[config.mk]
export PLATFORM = ihp-sg13g2
export DESIGN_NAME = rf_wb_arbiter
export DESIGN_NICKNAME = d
export VERILOG_FILES = /design/src/rtl/rv_pkg.sv /design/src/rtl/wb_fifo.sv /design/src/rtl/rf_wb_arbiter.sv
export SDC_FILE = /design/constraint.sdc
export NUM_CORES = 1
export LEC_CHECK = 0
export BUFFER_PORTS_ARGS = -buffer_cell sg13g2_buf_2
export CELL_PAD_IN_SITES_DETAIL_PLACEMENT = 1
export CELL_PAD_IN_SITES_GLOBAL_PLACEMENT = 1
export CORE_UTILIZATION = 50
export DETAILED_ROUTE_END_ITERATION = 8
export GPL_ROUTABILITY_DRIVEN = 0
export GPL_TIMING_DRIVEN = 0
export HOLD_SLACK_MARGIN = 0.03
export PLACE_DENSITY = 0.83
export SKIP_LAST_GASP = 1
export SLEW_MARGIN = 20
export SYNTH_ARGS = -nofsm -noshare
export SYNTH_HDL_FRONTEND = slang
export SYNTH_SLANG_ARGS = --single-unit
[constraint.sdc]
create_clock -name clk -period 1.3 [get_ports clk]
set_input_delay 0.26 -clock clk [delete_from_list [all_inputs] [get_ports clk]]
set_output_delay 0.26 -clock clk [all_outputs]
set_load 0.02 [all_outputs]
[src/rtl/rv_pkg.sv]
// Purpose: shared widths and the writeback request record for the RF write-port arbiter.
// Latency: n/a (types and constants only).
// Backpressure: n/a.
// Contents: XLEN, REG_ADDR_W, wb_req_t {rd, data}.
package rv_pkg;

    localparam int XLEN       = 64;
    localparam int REG_ADDR_W = 5;

    // One pending register-file write: destination and value.
    typedef struct packed {
        logic [REG_ADDR_W-1:0] rd;
        logic [XLEN-1:0]       data;
    } wb_req_t;

endpackage

[src/rtl/wb_fifo.sv]
// Purpose: small circular buffer of wb_req_t entries holding long-latency results.
// Latency: a push is visible at the head the cycle after it is written.
// Backpressure: full/empty come from current occupancy only; push when full and pop when empty are ignored.
// Ports: clk, rst (sync, active-high), push/push_dat, pop, full, empty, head,
//        ent_vld/ent_rd (per-slot occupancy and destination, for hazard compares).
module wb_fifo
    import rv_pkg::*;
#(
    parameter int DEPTH = 4
) (
    input  logic                                  clk,
    input  logic                                  rst,
    input  logic                                  push,
    input  wb_req_t                               push_dat,
    input  logic                                  pop,
    output logic                                  full,
    output logic                                  empty,
    output wb_req_t                               head,
    output logic [DEPTH-1:0]                      ent_vld,
    output logic [DEPTH-1:0][REG_ADDR_W-1:0]      ent_rd
);

    localparam int AW = $clog2(DEPTH);

    wb_req_t       mem [DEPTH];
    logic [AW-1:0] wr_ptr;
    logic [AW-1:0] rd_ptr;
    logic [AW:0]   count;
    logic          do_push;
    logic          do_pop;

    assign full    = (count == (AW+1)'(DEPTH));
    assign empty   = (count == '0);
    assign head    = mem[rd_ptr];
    assign do_push = push && !full;
    assign do_pop  = pop && !empty;

    always_ff @(posedge clk) begin
        if (rst) begin
            wr_ptr <= '0;
            rd_ptr <= '0;
            count  <= '0;
        end else begin
            if (do_push) wr_ptr <= wr_ptr + 1'b1;
            if (do_pop)  rd_ptr <= rd_ptr + 1'b1;
            case ({do_push, do_pop})
                2'b10:   count <= count + 1'b1;
                2'b01:   count <= count - 1'b1;
                default: count <= count;
            endcase
        end
    end

    // Storage needs no reset: slot contents are only meaningful through ent_vld.
    always_ff @(posedge clk) begin
        if (do_push) mem[wr_ptr] <= push_dat;
    end

    // A slot is live when its distance from the read pointer (mod DEPTH) is below occupancy.
    always_comb begin
        logic [AW-1:0] off;
        off     = '0;
        ent_vld = '0;
        ent_rd  = '0;
        for (int i = 0; i < DEPTH; i++) begin
            off        = AW'(i) - rd_ptr;
            ent_vld[i] = ({1'b0, off} < count);
            ent_rd[i]  = mem[i].rd;
        end
    end

endmodule

[src/rtl/rf_wb_arbiter.sv]
// Purpose: shares the single register-file write port between the WB stage (A) and buffered long-latency results (B).
// Latency: A written 1 cycle after a_valid; B written >= 2 cycles after acceptance, head waits at most STARVE_MAX+2 cycles.
// Backpressure: wb_stall holds WB for one cycle per starvation event; b_ready drops while the B buffer is full.
// Ports: clk, rst (sync, active-high); a_valid/a_rd/a_data -> wb_stall; b_valid/b_rd/b_data <-> b_ready;
//        rs1_addr/rs2_addr -> rs1_pend/rs2_pend (combinational hazards); rf_we/rf_rd/rf_data registered write port.
module rf_wb_arbiter #(
    parameter int XLEN       = rv_pkg::XLEN,
    parameter int DEPTH      = 4,
    parameter int STARVE_MAX = 8
) (
    input  logic            clk,
    input  logic            rst,
    input  logic            a_valid,
    input  logic [4:0]      a_rd,
    input  logic [XLEN-1:0] a_data,
    output logic            wb_stall,
    input  logic            b_valid,
    output logic            b_ready,
    input  logic [4:0]      b_rd,
    input  logic [XLEN-1:0] b_data,
    input  logic [4:0]      rs1_addr,
    input  logic [4:0]      rs2_addr,
    output logic            rs1_pend,
    output logic            rs2_pend,
    output logic            rf_we,
    output logic [4:0]      rf_rd,
    output logic [XLEN-1:0] rf_data
);

    import rv_pkg::*;

    localparam int CNT_W = $clog2(STARVE_MAX + 1);

    logic                             fifo_full;
    logic                             fifo_empty;
    logic                             fifo_push;
    logic                             fifo_pop;
    wb_req_t                          fifo_head;
    wb_req_t                          b_req;
    wb_req_t                          grant_req;
    logic [DEPTH-1:0]                 ent_vld;
    logic [DEPTH-1:0][REG_ADDR_W-1:0] ent_rd;
    logic [CNT_W-1:0]                 cnt;
    logic                             starve;
    logic                             grant_a;
    logic                             grant_b;

    assign b_req     = '{rd: b_rd, data: b_data};
    assign b_ready   = !fifo_full && !rst;
    // x0 results complete the handshake but never occupy a slot.
    assign fifo_push = b_valid && b_ready && (b_rd != 5'd0);
    assign fifo_pop  = grant_b;
    assign wb_stall  = starve;

    wb_fifo #(
        .DEPTH (DEPTH)
    ) u_fifo (
        .clk      (clk),
        .rst      (rst),
        .push     (fifo_push),
        .push_dat (b_req),
        .pop      (fifo_pop),
        .full     (fifo_full),
        .empty    (fifo_empty),
        .head     (fifo_head),
        .ent_vld  (ent_vld),
        .ent_rd   (ent_rd)
    );

    // Priority: starved buffer head, then WB, then buffer head in idle cycles.
    always_comb begin
        starve    = !rst && !fifo_empty && (cnt == CNT_W'(STARVE_MAX));
        grant_b   = !rst && !fifo_empty && (starve || !a_valid);
        grant_a   = !rst && a_valid && !starve;
        grant_req = grant_b ? fifo_head : '{rd: a_rd, data: a_data};
    end

    // Counts consecutive WB wins while something is waiting; any pop or an empty buffer restarts it.
    always_ff @(posedge clk) begin
        if (rst) begin
            cnt <= '0;
        end else if (fifo_pop || fifo_empty) begin
            cnt <= '0;
        end else if (grant_a) begin
            cnt <= cnt + 1'b1;
        end
    end

    always_ff @(posedge clk) begin
        if (rst) begin
            rf_we   <= 1'b0;
            rf_rd   <= '0;
            rf_data <= '0;
        end else begin
            rf_we <= (grant_a || grant_b) && (grant_req.rd != 5'd0);
            if (grant_a || grant_b) begin
                rf_rd   <= grant_req.rd;
                rf_data <= grant_req.data;
            end
        end
    end

    // A source is pending while its write sits in the buffer or in the output register.
    always_comb begin
        logic hit1;
        logic hit2;
        hit1 = rf_we && (rf_rd == rs1_addr);
        hit2 = rf_we && (rf_rd == rs2_addr);
        for (int i = 0; i < DEPTH; i++) begin
            if (ent_vld[i] && (ent_rd[i] == rs1_addr)) hit1 = 1'b1;
            if (ent_vld[i] && (ent_rd[i] == rs2_addr)) hit2 = 1'b1;
        end
        rs1_pend = (rs1_addr != 5'd0) && hit1;
        rs2_pend = (rs2_addr != 5'd0) && hit2;
    end

endmodule

# After elaboration in Yosys (flattened, before gate mapping)
# Memory sizes are Yosys's and may differ from the RTL's. A register that Yosys moved wholly into a read port is not among the register bits.
# Index checks and enable logic that the tools add are counted.
[classes] n_addsub=9 n_lt_le_gt_ge=4 eq_ne=14 mux=14 reduce_logical=38
[ops] operator="2-to-1 mux 69 bit" count=1
[ops] operator="== test 5 bit" count=10
[ops] operator="logical AND 1 bit" count=23
[ops] operator="nonzero test 5 bit" count=4
[ops] operator="< comparator 2 x 3 -> 1 bit" count=4
[ops] operator="2-to-1 mux 1 bit" count=10
[ops] operator="case mux 3 bit (2 select lines)" count=1
[ops] operator="zero test 1 bit" count=5
[ops] operator="adder 2 x 1 -> 2 bit, second input constant" count=2
[ops] operator="adder 4 x 1 -> 4 bit, second input constant" count=1
[ops] operator="== test 4 bit, second input constant" count=1
[ops] operator="2-to-1 mux 2 bit" count=2
[ops] operator="subtractor 1 x 2 -> 2 bit, first input constant" count=2
[ops] operator="subtractor 2 bit, first input constant" count=2
[ops] operator="adder 3 x 1 -> 3 bit, second input constant" count=1
[ops] operator="== test 3 bit, second input constant" count=1
[ops] operator="zero test 3 bit" count=1
[ops] operator="logical OR 1 bit" count=3
[ops] operator="subtractor 3 x 1 -> 3 bit, second input constant" count=1
[ops] operator="== test 2 x 1 -> 1 bit, second input constant" count=1
[ops] operator="== test 2 bit, second input constant" count=1
[ops] operator="nonzero test 2 bit" count=1
[ops] operator="OR reduction 2 bit" count=1
[totals] ff_bits=81 mem_bits_rw=276 output_inout_bits=74 n_memories=1
[mem_list] name="u_fifo.mem" depth=4 width=69 read_ports=5 rd_ports_with_merged_regs=1 wr=1 line_no="wb_fifo.sv:25" rtl="wb_req_t mem [DEPTH];"

# Depth between registers and ports, before layout
# Gate-level depths: netlist of run 1.
[depth] ltp_word=9 depth_mapped=10

# By module
# A second synthesis of run 1 with hierarchy kept.
[unflattened] cells_unflattened=1415 hier_area_um2=33515.2
[by_module_without_submodules] module="wb_fifo" n_inst=1 cells_each=764 area_each_um2=23547.2
[by_module_without_submodules] module="rf_wb_arbiter" n_inst=1 cells_each=651 area_each_um2=9968.0

# Worst setup path after synthesis of run 1
# No wires, ideal clock.
[synth_timing] path_type="input to register" from="input rst" to="memory u_fifo.mem[0][40] (netlist name)" arrival_ns=1.145 required_ns=1.178 setup_slack_ns=0.033 path_stages=8 path_buffers=4 path_cell_list="buf_4 > a21oi_2 > nand2_2 > nor3_2 > buf_2 > buf_8 > buf_8 > mux2_1"
[synth_via] elab_chain_len=7
[synth_lines] item="from (decl)" line_no="rf_wb_arbiter.sv:12" rtl="input logic rst,"
[synth_lines] item="zero test 1 bit" line_no="rf_wb_arbiter.sv:49" rtl="assign b_ready = !fifo_full && !rst;"
[synth_lines] item="logical AND 1 bit" line_no="rf_wb_arbiter.sv:49"
[synth_lines] item="net b_ready" line_no="rf_wb_arbiter.sv:18" rtl="output logic b_ready,"
[synth_lines] item="logical AND 1 bit (2 in a row)" line_no="rf_wb_arbiter.sv:51" rtl="assign fifo_push = b_valid && b_ready && (b_rd != 5'd0);"
[synth_lines] item="logical AND 1 bit" line_no="wb_fifo.sv:35" rtl="assign do_push = push && !full;"
[synth_lines] item="2-to-1 mux 1 bit" line_no="wb_fifo.sv:56" rtl="if (do_push) mem[wr_ptr] <= push_dat;"
[synth_lines] item="2-to-1 mux 1 bit (not written as such)" line_no="wb_fifo.sv:56"
[synth_lines] item="to (decl)" line_no="wb_fifo.sv:25"
# The timed path passes the listed nets, and every way through them passes these cells.

# Worst setup path in the final report of run 1
[layout_timing] from="register u_fifo.count[0]" to="output rs2_pend"
[layout_via] elab_chain_len=7 elab_cells_between_ends=13
[layout_lines] item="from (decl)" line_no="wb_fifo.sv:28" rtl="logic [AW:0] count;"
[layout_lines] item="from (signal assigned)" line_no="wb_fifo.sv:47" rtl="2'b10: count <= count + 1'b1;"
[layout_lines] item="from (signal assigned)" line_no="wb_fifo.sv:48" rtl="2'b01: count <= count - 1'b1;"
[layout_lines] item="from (signal assigned)" line_no="wb_fifo.sv:49" rtl="default: count <= count;"
[layout_lines] item="< comparator 2 x 3 -> 1 bit" line_no="wb_fifo.sv:67" rtl="ent_vld[i] = ({1'b0, off} < count);"
[layout_lines] item="logical AND 1 bit" line_no="rf_wb_arbiter.sv:111" rtl="if (ent_vld[i] && (ent_rd[i] == rs2_addr)) hit2 = 1'b1;"
[layout_lines] item="2-to-1 mux 1 bit (3 in a row)" line_no="rf_wb_arbiter.sv:111"
[layout_lines] item="2-to-1 mux 1 bit *" line_no="rf_wb_arbiter.sv:111"
[layout_lines] item="logical AND 1 bit *" line_no="rf_wb_arbiter.sv:114" rtl="rs2_pend = (rs2_addr != 5'd0) && hit2;"
[layout_lines] item="to (decl)" line_no="rf_wb_arbiter.sv:24" rtl="output logic rs2_pend,"
# Every way passes the cells marked *; elsewhere a longest branch is shown, timed or not.

==> flow_summary_export.csv, run 1 <==
group,metric,value,unit
run_status,status,"complete, but fails checks",
run_status,failed_checks,"negative setup slack",
synth,syn_area,31200,um^2
synth,synth_flop_cell,"dfrbpq_1",
synth,ys_seq_area_share,56.4,%
setup_path,cp_max_fo,6,
die,dieArea,81100,um^2
drt,antenna_left,0,
drt,drtIter0Drc,683,
setup_path,crit_required,1.04,ns
die,nWellTaps,0,
drt,routed_wl,85900,um
timing,final_hold_viol_count,0,
layout,drive_gt1_share,27.9,%
clocking,cts_buffers,54,
pwr,power_density,738,nW/um^2
grt,first_global_vias,13000,
setup_path,crit_type,"register to output port",
synth,synth.most_common_cell,"dfrbpq_1",
grt,grt_overflow,0,
drt,first_pass_iters,4,
timing,min_period_over_period,133,%
setup_path,cp_cell_sequence,"o21ai_1 -> nand2_1 -> a21oi_2 -> nor4_2 -> nor4_2 -> a22oi_1 -> buf_2",
drt,route.detailed.drc,0,
drt,routed_via_density,6.32,
grt,track_usage,12.3,%
timing,maxSlewHeadroom,89.0,%
layout,final_core_util,71.6,%
placed_design,hpwlAfterDp,51000,um
synth,synthCells,1166,
synth,ys.warnings.count,1,
clocking,cts_sinks,359,
clocking,cts_tree,"built",
timing,final_max_slew_viol_count,0,
placed_design,place_area,36200,um^2
layout,diodes,0,
die,coreArea,61200,um^2
synth,synth_common_cells,"dfrbpq_1, mux2_1, inv_1",
synth,syn_avg_cell_area,26.8,um^2
clocking,ctsRootBufferMaster,"buf_8",
die,die_w,285,um
grt,grt_first_pass_wirelength,112000,um
synth,synth-seq-cells,359,
placed_design,portBuffers,214,
synth,synth_largest_area_cell,"dfrbpq_1",
layout,syn2layout_area_growth,40.5,%
setup_path,crit_path_end_kind,"output port",
setup_path,path_common_cell,"nor4_2",
grt,grt_max_degree,9,
die,initial_core_util,51.0,%
die,die_h,285,um
layout,fin_area,43800,um^2
timing,max_freq,579,MHz
timing,setup_violations,353,
timing,tightest_slew,0.276,ns
timing,period_needed,1.73,ns
timing,rsz0062_at_grt,"yes",
timing,setup_ws,-0.426,ns
synth,ys_types,36,
clocking,htreeDepth,3,
synth,synth_top_area_share,56.4,%
run,cap_violations,0,
timing,finClkSkew,0.0136,ns
drt,via_count,12500,
min_path,hp-class,"input port to register",
clocking,cts.path.max_buffers,3,
die,io_pins,226,
drt,wl_per_cell,43.5,um
setup_path,crit_slowest_cell,"dfrbpq_2",
grt,antenna_found_initial,0,
pwr,ir_drop,7450,uV
timing,drv_fanout,0,
setup_path,start_kind,"register",
setup_path,cpPeakStageDelay,0.21,ns
setup_path,arrival,1.47,ns
pwr,leakage,1330,nW
synth,synth_area_leaders,"dfrbpq_1, mux2_1, mux4_1, a22oi_1, mux2_2",
die,fp-row-count,65,
layout,nNetsFinal,2123,
clocking,clkLatencyLatePin,0.34,ns
clocking,cts.reportedPaths.clkPinSlew,0.03,ns
==> routing by layer <==
metal	wire, um	vias up	GRT usage [%]	share of wire (%)
Metal5	0	-	0	0
Metal4	2600	0	0.529	3.0
Metal3	34300	318	18.0	40
Metal2	49000	6298	32.0	57
Metal1	-	5863	-	-
==> layout make-up <==
type	instances	area, um^2
plain buffers	71	1900
fillers	3080	17400
tie cells	359	2610
repair buffers	408	7260
inverters	74	408
multi-input cells	644	11700
flip-flops and latches	359	17600
clock inverters	1	5.44
clock buffers	57	2390
==> sequential cells by signal, summed over array words and instances, names as in the netlist, named ones only <==
register / count
rf_data: 64
rf_we: 1
cnt: 4
rf_rd: 5
u_fifo.rd_ptr: 2
u_fifo.mem: 276
u_fifo.count: 3
u_fifo.wr_ptr: 2
==> through the flow <==
stage               hold slack [ns]  power, mW  cells  TNS (ns)  setup WS, ns
finish                        0.134       32.3   1973    -83.47        -0.426
global route                 0.0859       33.1   1973   -112.75        -0.539
CTS                          0.0471       31.5   1948    -51.48        -0.407
detailed placement            0.308       22.0   1806   -229.55         -1.14
global placement              0.303       21.7   1738   -100.86        -0.398
floorplan                     0.282       20.8   1524         0        0.0333
==> path summary, 6_finish.rpt <==
| check | cells after the start | slack [ns] | startpoint | endpoint |
|---|---|---|---|---|
| worst max register to register | 14 | -0.39 | u_fifo.count[0]$_SDFFE_PP0P_ | u_fifo.mem[2][6]$_DFFE_PP_ |
| worst min register to register | 2 | 0.31 | rf_data[21]$_SDFFE_PP0P_ | rf_data[21]$_SDFFE_PP0P_ |
| worst max-delay path | 7 | -0.43 | u_fifo.count[0]$_SDFFE_PP0P_ | rs2_pend |
| worst min-delay path | 2 | 0.13 | b_data[32] | u_fifo.mem[1][32]$_DFFE_PP_ |
==> power breakdown <==
group          internal [mW]  switching, mW  total (mW)
combinational           2.56           1.77        4.33
clock                   5.85           3.56        9.42
sequential              17.6          0.992        18.6
==> layout by cell type, fill, tap and decap left out, types with 3 or more instances in the layout <==
master | Yosys | layout
nand2_1 | 6 | 5
buf_16 | 10 | 149
mux2_2 | 36 | 36
tiehi | 1 | 359
and2_1 | 4 | 4
a22oi_1 | 67 | 67
xor2_1 | 28 | 28
a221oi_1 | 4 | 4
nand2_2 | 3 | 4
buf_8 | 30 | 90
dfrbpq_1 | 359 | 351
a21oi_2 | 1 | 5
nor3_1 | 8 | 6
inv_1 | 73 | 74
nand4_1 | 3 | 3
nor3_2 | 2 | 4
dfrbpq_2 | 0 | 8
nor4_2 | 0 | 10
mux4_1 | 69 | 69
nor2_2 | 3 | 5
o21ai_1 | 7 | 7
nor2b_1 | 6 | 5
xnor2_1 | 29 | 29
a21oi_1 | 10 | 6
buf_1 | 17 | 56
and3_1 | 3 | 3
nor4_1 | 15 | 5
mux2_1 | 306 | 306
buf_2 | 8 | 228
buf_4 | 21 | 10
nand3_1 | 11 | 11
nor2_1 | 18 | 16
==> critical path, delay by kind of cell (launching register included) <==
| family | cells | cell delay [ns] |
|---|---|---|
| compound gates | 3 | 0.42 |
| buf+inv | 1 | 0.12 |
| flops | 1 | 0.21 |
| simple gates | 3 | 0.37 |
==> repair_timing <==
| action | in CTS | in global routing |
|---|---|---|
| hold buffers | 0 | 1 |
| pin swaps | 35 | 24 |
| gates resized for setup | 389 | 114 |
| setup buffers | 95 | 57 |
| hold endpoints to repair | 0 | 1 |
| endpoints found under the setup margin | 356 | 357 |
==> logic make-up after synthesis <==
group	after synthesis	share of synthesized area, %
mux	411	28.5
flops	359	56.4
buf+inv	162	6.72
compound gates	90	3.10
simple gates	86	2.61
xor+xnor	57	2.65
other cells	1	0.0233
No activity file was read; power rests on OpenSTA's default activity.
==> inputs of run 2 (changes only) <==
TNS_END_PERCENT = 50   (was not set)
==> flow_summary_export.csv, run 2 (synthesis gave the netlist of run 1 again) <==
group,metric,value,unit
layout,drive_gt1_share,27.1,%
timing,drv_fanout,0,
timing,setup_ws,-0.327,ns
layout,largest_reg_flops,276,
die,io_pins,226,
drt,route.detailed.drc,0,
placed_design,portBuffers,214,
drt,routed_wl,74300,um
die,initial_core_util,51.0,%
timing,min_period_over_period,125,%
setup_path,start_kind,"register",
clocking,cts.reportedPaths.clkPinSlew,0.03,ns
layout,regMostFlops,"u_fifo.mem",
die,fp-row-count,65,
setup_path,crit_type,"register to output port",
timing,setup_violations,340,
grt,track_usage,11.2,%
setup_path,crit_buf_inv,1,
setup_path,arrival,1.37,ns
timing,max_freq,615,MHz
die,dieArea,81100,um^2
grt,antenna_found_initial,0,
placed_design,dp_cells,1806,
clocking,ctsRootBufferMaster,"buf_8",
min_path,hp-class,"input port to register",
layout,syn2layout_area_growth,36.8,%
pwr,power_density,744,nW/um^2
timing,final_max_slew_viol_count,0,
die,die_w,285,um
setup_path,crit_slowest_cell,"dfrbpq_2",
drt,drtIter0Drc,521,
drt,routed_via_density,5.90,
setup_path,rr_endpoint,"rf_rd[3]$_SDFFE_PP0P_",
setup_path,reg2reg_depth,15,
run_status,failed_checks,"negative setup slack",
min_path,min_from,"rst",
pwr,leakage,1380,nW
run,cap_violations,0,
setup_path,cp_cell_sequence,"nand3_1 -> a22oi_1 -> nand4_1 -> nor3_2 -> nor4_2 -> a22oi_1 -> buf_2",
timing,period_needed,1.63,ns
drt,first_pass_iters,6,
clocking,cts.path.max_buffers,3,
setup_path,crit_family,"simple AND/OR/NAND/NOR gates",
setup_path,crit_required,1.04,ns
timing,finClkSkew,0.00815,ns
drt,antenna_left,0,
layout,final_cell_mix,"tiehi, dfrbpq_1, mux2_1, buf_2, buf_16",
setup_path,cp_max_fo,5,
layout,nNetsFinal,2103,
drt,wl_per_cell,38.0,um
pwr,ir_drop,9490,uV
clocking,htreeDepth,3,
grt,first_global_vias,12700,
min_path,min_to,"rf_rd[4]$_SDFFE_PP0P_",
grt,grt_first_pass_wirelength,103000,um
setup_path,path_common_cell,"a22oi_1",
clocking,cts_tree,"built",
grt,grt_max_degree,9,
grt,grt_overflow,0,
timing,final_hold_viol_count,0,
setup_path,cpPeakStageDelay,0.22,ns
setup_path,rr_startpoint,"u_fifo.count[1]$_SDFFE_PP0P_",
layout,diodes,0,
setup_path,crit_path_end_kind,"output port",
min_path,whs_path_depth,2,
timing,tns,-44.87,ns
pwr,finalPower,31.7,mW
timing,rsz0062_at_grt,"yes",
placed_design,hpwlAfterDp,51000,um
clocking,cts_buffers,54,
layout,largestRegisters,"u_fifo.mem x276, rf_data x64, rf_rd x5",
layout,final_cells,1953,
layout,final_common_cell,"tiehi",
die,die_h,285,um
die,coreArea,61200,um^2
drt,via_count,11500,
die,nWellTaps,0,
setup_path,cp.depth,7,
timing,tightest_slew,0.296,ns
setup_path,r2r_setup_slack,-0.24,ns
clocking,cts_sinks,359,
timing,maxSlewHeadroom,88.2,%
run_status,status,"complete, but fails checks",
clocking,clkLatencyLatePin,0.33,ns
-- run 2: worst max path at each step --
stage | from | endpoint | slack (ns)
after floorplan | rst | u_fifo.mem[0][40]$_DFFE_PP_ | 0.03
after global placement | b_rd[3] | u_fifo.mem[2][60]$_DFFE_PP_ | -0.40
after detailed placement | u_fifo.count[2]$_SDFFE_PP0P_ | rf_data[61]$_SDFFE_PP0P_ | -1.14
after CTS | u_fifo.count[0]$_SDFFE_PP0P_ | rs1_pend | -0.41
after global routing | u_fifo.rd_ptr[0]$_SDFFE_PP0P_ | rs1_pend | -0.44
final | u_fifo.count[0]$_SDFFE_PP0P_ | rs1_pend | -0.33
-- run 2: metrics by stage --
| stage | setup WS [ns] | utilization (%) | hold WS [ns] | cell area, um^2 |
|---|---|---|---|---|
| global route | -0.435 | 69.7 | 0.0314 | 42700 |
| CTS | -0.407 | 67.1 | 0.0471 | 41000 |
| floorplan | 0.0333 | - | 0.282 | 33800 |
| global placement | -0.398 | 58.4 | 0.303 | 35700 |
| detailed placement | -1.14 | 59.2 | 0.308 | 36200 |
| finish | -0.327 | 69.7 | 0.0799 | 42700 |
-- run 2: worst register-to-register path, delay by kind of cell (launching register included) --
kind          cells  stage delay, ns
flops             1            0.21
simple gates      4            0.36
buf+inv          11            0.84
-- run 2: layout make-up --
cell class / instances / area (um^2)
Tie cell: 359 / 2610
Buffer: 77 / 2020
Multi-Input combinational cell: 644 / 11700
Inverter: 74 / 415
Clock buffer: 57 / 2390
Sequential cell: 359 / 17600
Fill cell: 3159 / 18500
Clock inverter: 1 / 5.44
Timing Repair Buffer: 382 / 5980
-- run 2: per-layer routing --
layer | vias to the layer above | share of wire (%) | routed length, um | global-route usage, %
Metal1 | 5839 | - | - | -
Metal2 | 5498 | 56 | 41400 | 28.2
Metal3 | 182 | 42 | 31100 | 17.3
Metal4 | 4 | 2.3 | 1710 | 0.307
Metal5 | - | 0.034 | 25 | 0
-- run 2: what timing repair did --
item                                    CTS  global route
hold buffers                              0             0
pin swaps                                34            29
resized for setup                       251           140
setup buffers                            68            46
endpoints found under the setup margin  356           357
-- run 2: power by group --
| part | total [mW] | switching (mW) | internal (mW) |
|---|---|---|---|
| logic | 4.06 | 1.60 | 2.46 |
| registers | 18.5 | 0.886 | 17.6 |
| clock network | 9.19 | 3.34 | 5.85 |
| total | 31.7 | 5.83 | 25.9 |
==> inputs of run 3 (changes only) <==
BUFFER_PORTS_ARGS = not set   (was -buffer_cell sg13g2_buf_2)
CORE_UTILIZATION = 53   (was 50)
DONT_BUFFER_PORTS = 1   (was not set)
PLACE_DENSITY = 0.82   (was 0.83)
==> flow_summary_export.csv, run 3 (synthesis gave the netlist of run 1 again) <==
group,metric,value,unit
drt,wl_per_cell,42.0,um
layout,nNetsFinal,1931,
drt,antenna_left,0,
grt,grt_overflow,0,
drt,routed_wl,74700,um
placed_design,hpwlAfterDp,48800,um
timing,max_freq,599,MHz
grt,antenna_found_initial,0,
clocking,cts.reportedPaths.clkPinSlew,0.03,ns
timing,tightest_slew,0.332,ns
placed_design,portBuffers,0,
die,coreArea,57600,um^2
setup_path,cp_max_fo,7,
min_path,hp-class,"input port to register",
clocking,clkLatencyLatePin,0.32,ns
clocking,cts_buffers,54,
setup_path,cp-endpoint,"u_fifo.mem[0][58]$_DFFE_PP_",
timing,min_period_over_period,129,%
run_status,status,"complete, but fails checks",
setup_path,reg2reg_depth,12,
run_status,failed_checks,"negative setup slack",
clocking,cts_tree,"built",
die,fp-row-count,63,
layout,largestRegisters,"u_fifo.mem x276, rf_data x64, rf_rd x5",
timing,period_needed,1.67,ns
grt,grt_util_metal2,29.1,%
layout,diodes,0,
grt,first_global_vias,11900,
timing,maxSlewHeadroom,86.8,%
die,dieArea,77100,um^2
timing,setup_ws,-0.371,ns
layout,drive_gt1_share,17.4,%
setup_path,crit_path_end_kind,"register",
clocking,cts_sinks,359,
timing,setup_violations,352,
clocking,cts.path.max_buffers,3,
die,initial_core_util,54.2,%
grt,grt_first_pass_wirelength,101000,um
run,cap_violations,0,
drt,drtIter0Drc,533,
pwr,power_density,758,nW/um^2
layout,final_core_util,72.0,%
grt,grt_max_degree,9,
setup_path,rr_endpoint,"u_fifo.mem[0][58]$_DFFE_PP_",
layout,final_common_cell,"tiehi",
setup_path,crit_type,"register to register",
layout,largest_reg_flops,276,
clocking,htreeDepth,3,
setup_path,r2r_setup_slack,-0.37,ns
timing,drv_fanout,0,
layout,regMostFlops,"u_fifo.mem",
pwr,finalPower,31.5,mW
timing,final_hold_viol_count,0,
timing,tns,-67.54,ns
die,io_pins,226,
grt,grt_busiest_layer,"Metal2",
die,die_w,278,um
setup_path,arrival,1.87,ns
clocking,ctsRootBufferMaster,"buf_8",
drt,via_count,11100,
die,nWellTaps,0,
timing,rsz0062_at_grt,"yes",
pwr,ir_drop,17200,uV
die,die_h,278,um
setup_path,start_kind,"register",
layout,final_cell_mix,"tiehi, dfrbpq_1, mux2_1, buf_16, buf_8",
pwr,leakage,1240,nW
min_path,whs_path_depth,1,
timing,finClkSkew,0.00979,ns
drt,routed_via_density,6.25,
setup_path,startpoint,"u_fifo.count[0]$_SDFFE_PP0P_",
setup_path,crit_required,1.50,ns
grt,use_metal3,18.2,%
grt,use_metal4,0.548,%
timing,final_max_slew_viol_count,0,
setup_path,rr_startpoint,"u_fifo.count[0]$_SDFFE_PP0P_",
drt,route.detailed.drc,0,
layout,syn2layout_area_growth,33.0,%
drt,first_pass_iters,5,
grt,track_usage,11.7,%
run 3: cell count changes in the layout (fill, tap and decap cells not counted), moves of 2 or more:
| cell | delta |
|---|---|
| buf_2 | -217 |
| dlygate4sd3_1 | +24 |
| buf_1 | +23 |
| buf_16 | +14 |
| buf_8 | -14 |
| nor4_1 | +3 |
| nor4_2 | -3 |
| buf_4 | -2 |
| inv_2 | +2 |
run 3: final cells by class:
cell class                      instances  area, um^2
Clock inverter                          1        5.44
Fill cell                            2817       16100
Sequential cell                       359       17600
Timing Repair Buffer                  216        4970
Inverter                               74         406
Tie cell                              359        2610
Buffer                                 71        1900
Multi-Input combinational cell        644       11600
Clock buffer                           57        2390
run 3: repair_timing:
item	4_1_cts	5_1_grt
pin swaps	31	17
hold buffers	5	19
gates cloned	0	0
setup buffers	76	64
gates resized for setup	253	168
setup endpoints to repair	356	356
hold endpoints to repair	9	27
run 3: per-layer routing:
metal / vias to the layer above / wire, um
Metal1: 5482 / -
Metal2: 5456 / 41900
Metal3: 195 / 31000
Metal4: 6 / 1760
Metal5: - / 119
run 3: stage by stage:
step                      setup WS [ns]  instances  hold slack [ns]  instance area [um^2]
final                            -0.371       1781           0.0650                 41500
after global routing             -0.453       1781           0.0238                 41500
after CTS                        -0.411       1725           0.0302                 39400
after detailed placement          -1.21       1592            0.309                 34300
after global placement           -0.281       1524            0.308                 33800
after floorplan                  0.0333       1524            0.282                 33800
run 3: how the worst min path moves through the flow:
stage	from	to	slack (ns)
detailed placement	u_fifo.mem[1][20]$_DFFE_PP_	u_fifo.mem[1][20]$_DFFE_PP_	0.31
global route	b_data[44]	u_fifo.mem[3][44]$_DFFE_PP_	0.02
CTS	b_data[30]	u_fifo.mem[3][30]$_DFFE_PP_	0.03
floorplan	cnt[0]$_SDFFE_PP0P_	cnt[0]$_SDFFE_PP0P_	0.28
finish	b_data[46]	u_fifo.mem[3][46]$_DFFE_PP_	0.07
global placement	u_fifo.mem[0][49]$_DFFE_PP_	u_fifo.mem[0][49]$_DFFE_PP_	0.31
run 3: power breakdown:
group / total, mW / internal [mW] / switching [mW]
Clock: 9.14 / 5.85 / 3.29
Sequential: 18.6 / 17.6 / 1.03
Combinational: 3.70 / 2.36 / 1.35
Total: 31.5 / 25.8 / 5.67
run 3: worst max-delay path, cell delays in order, from the launching register on:
cell and delay [ns]:
dfrbpq_2 0.23, nor2_2 0.07, a21oi_2 0.17, nand2_2 0.14, buf_1 0.12, nor3_2 0.11, buf_8 0.12, buf_16 0.07
buf_16 0.07, buf_16 0.07, buf_1 0.12, buf_16 0.10, mux2_1 0.15
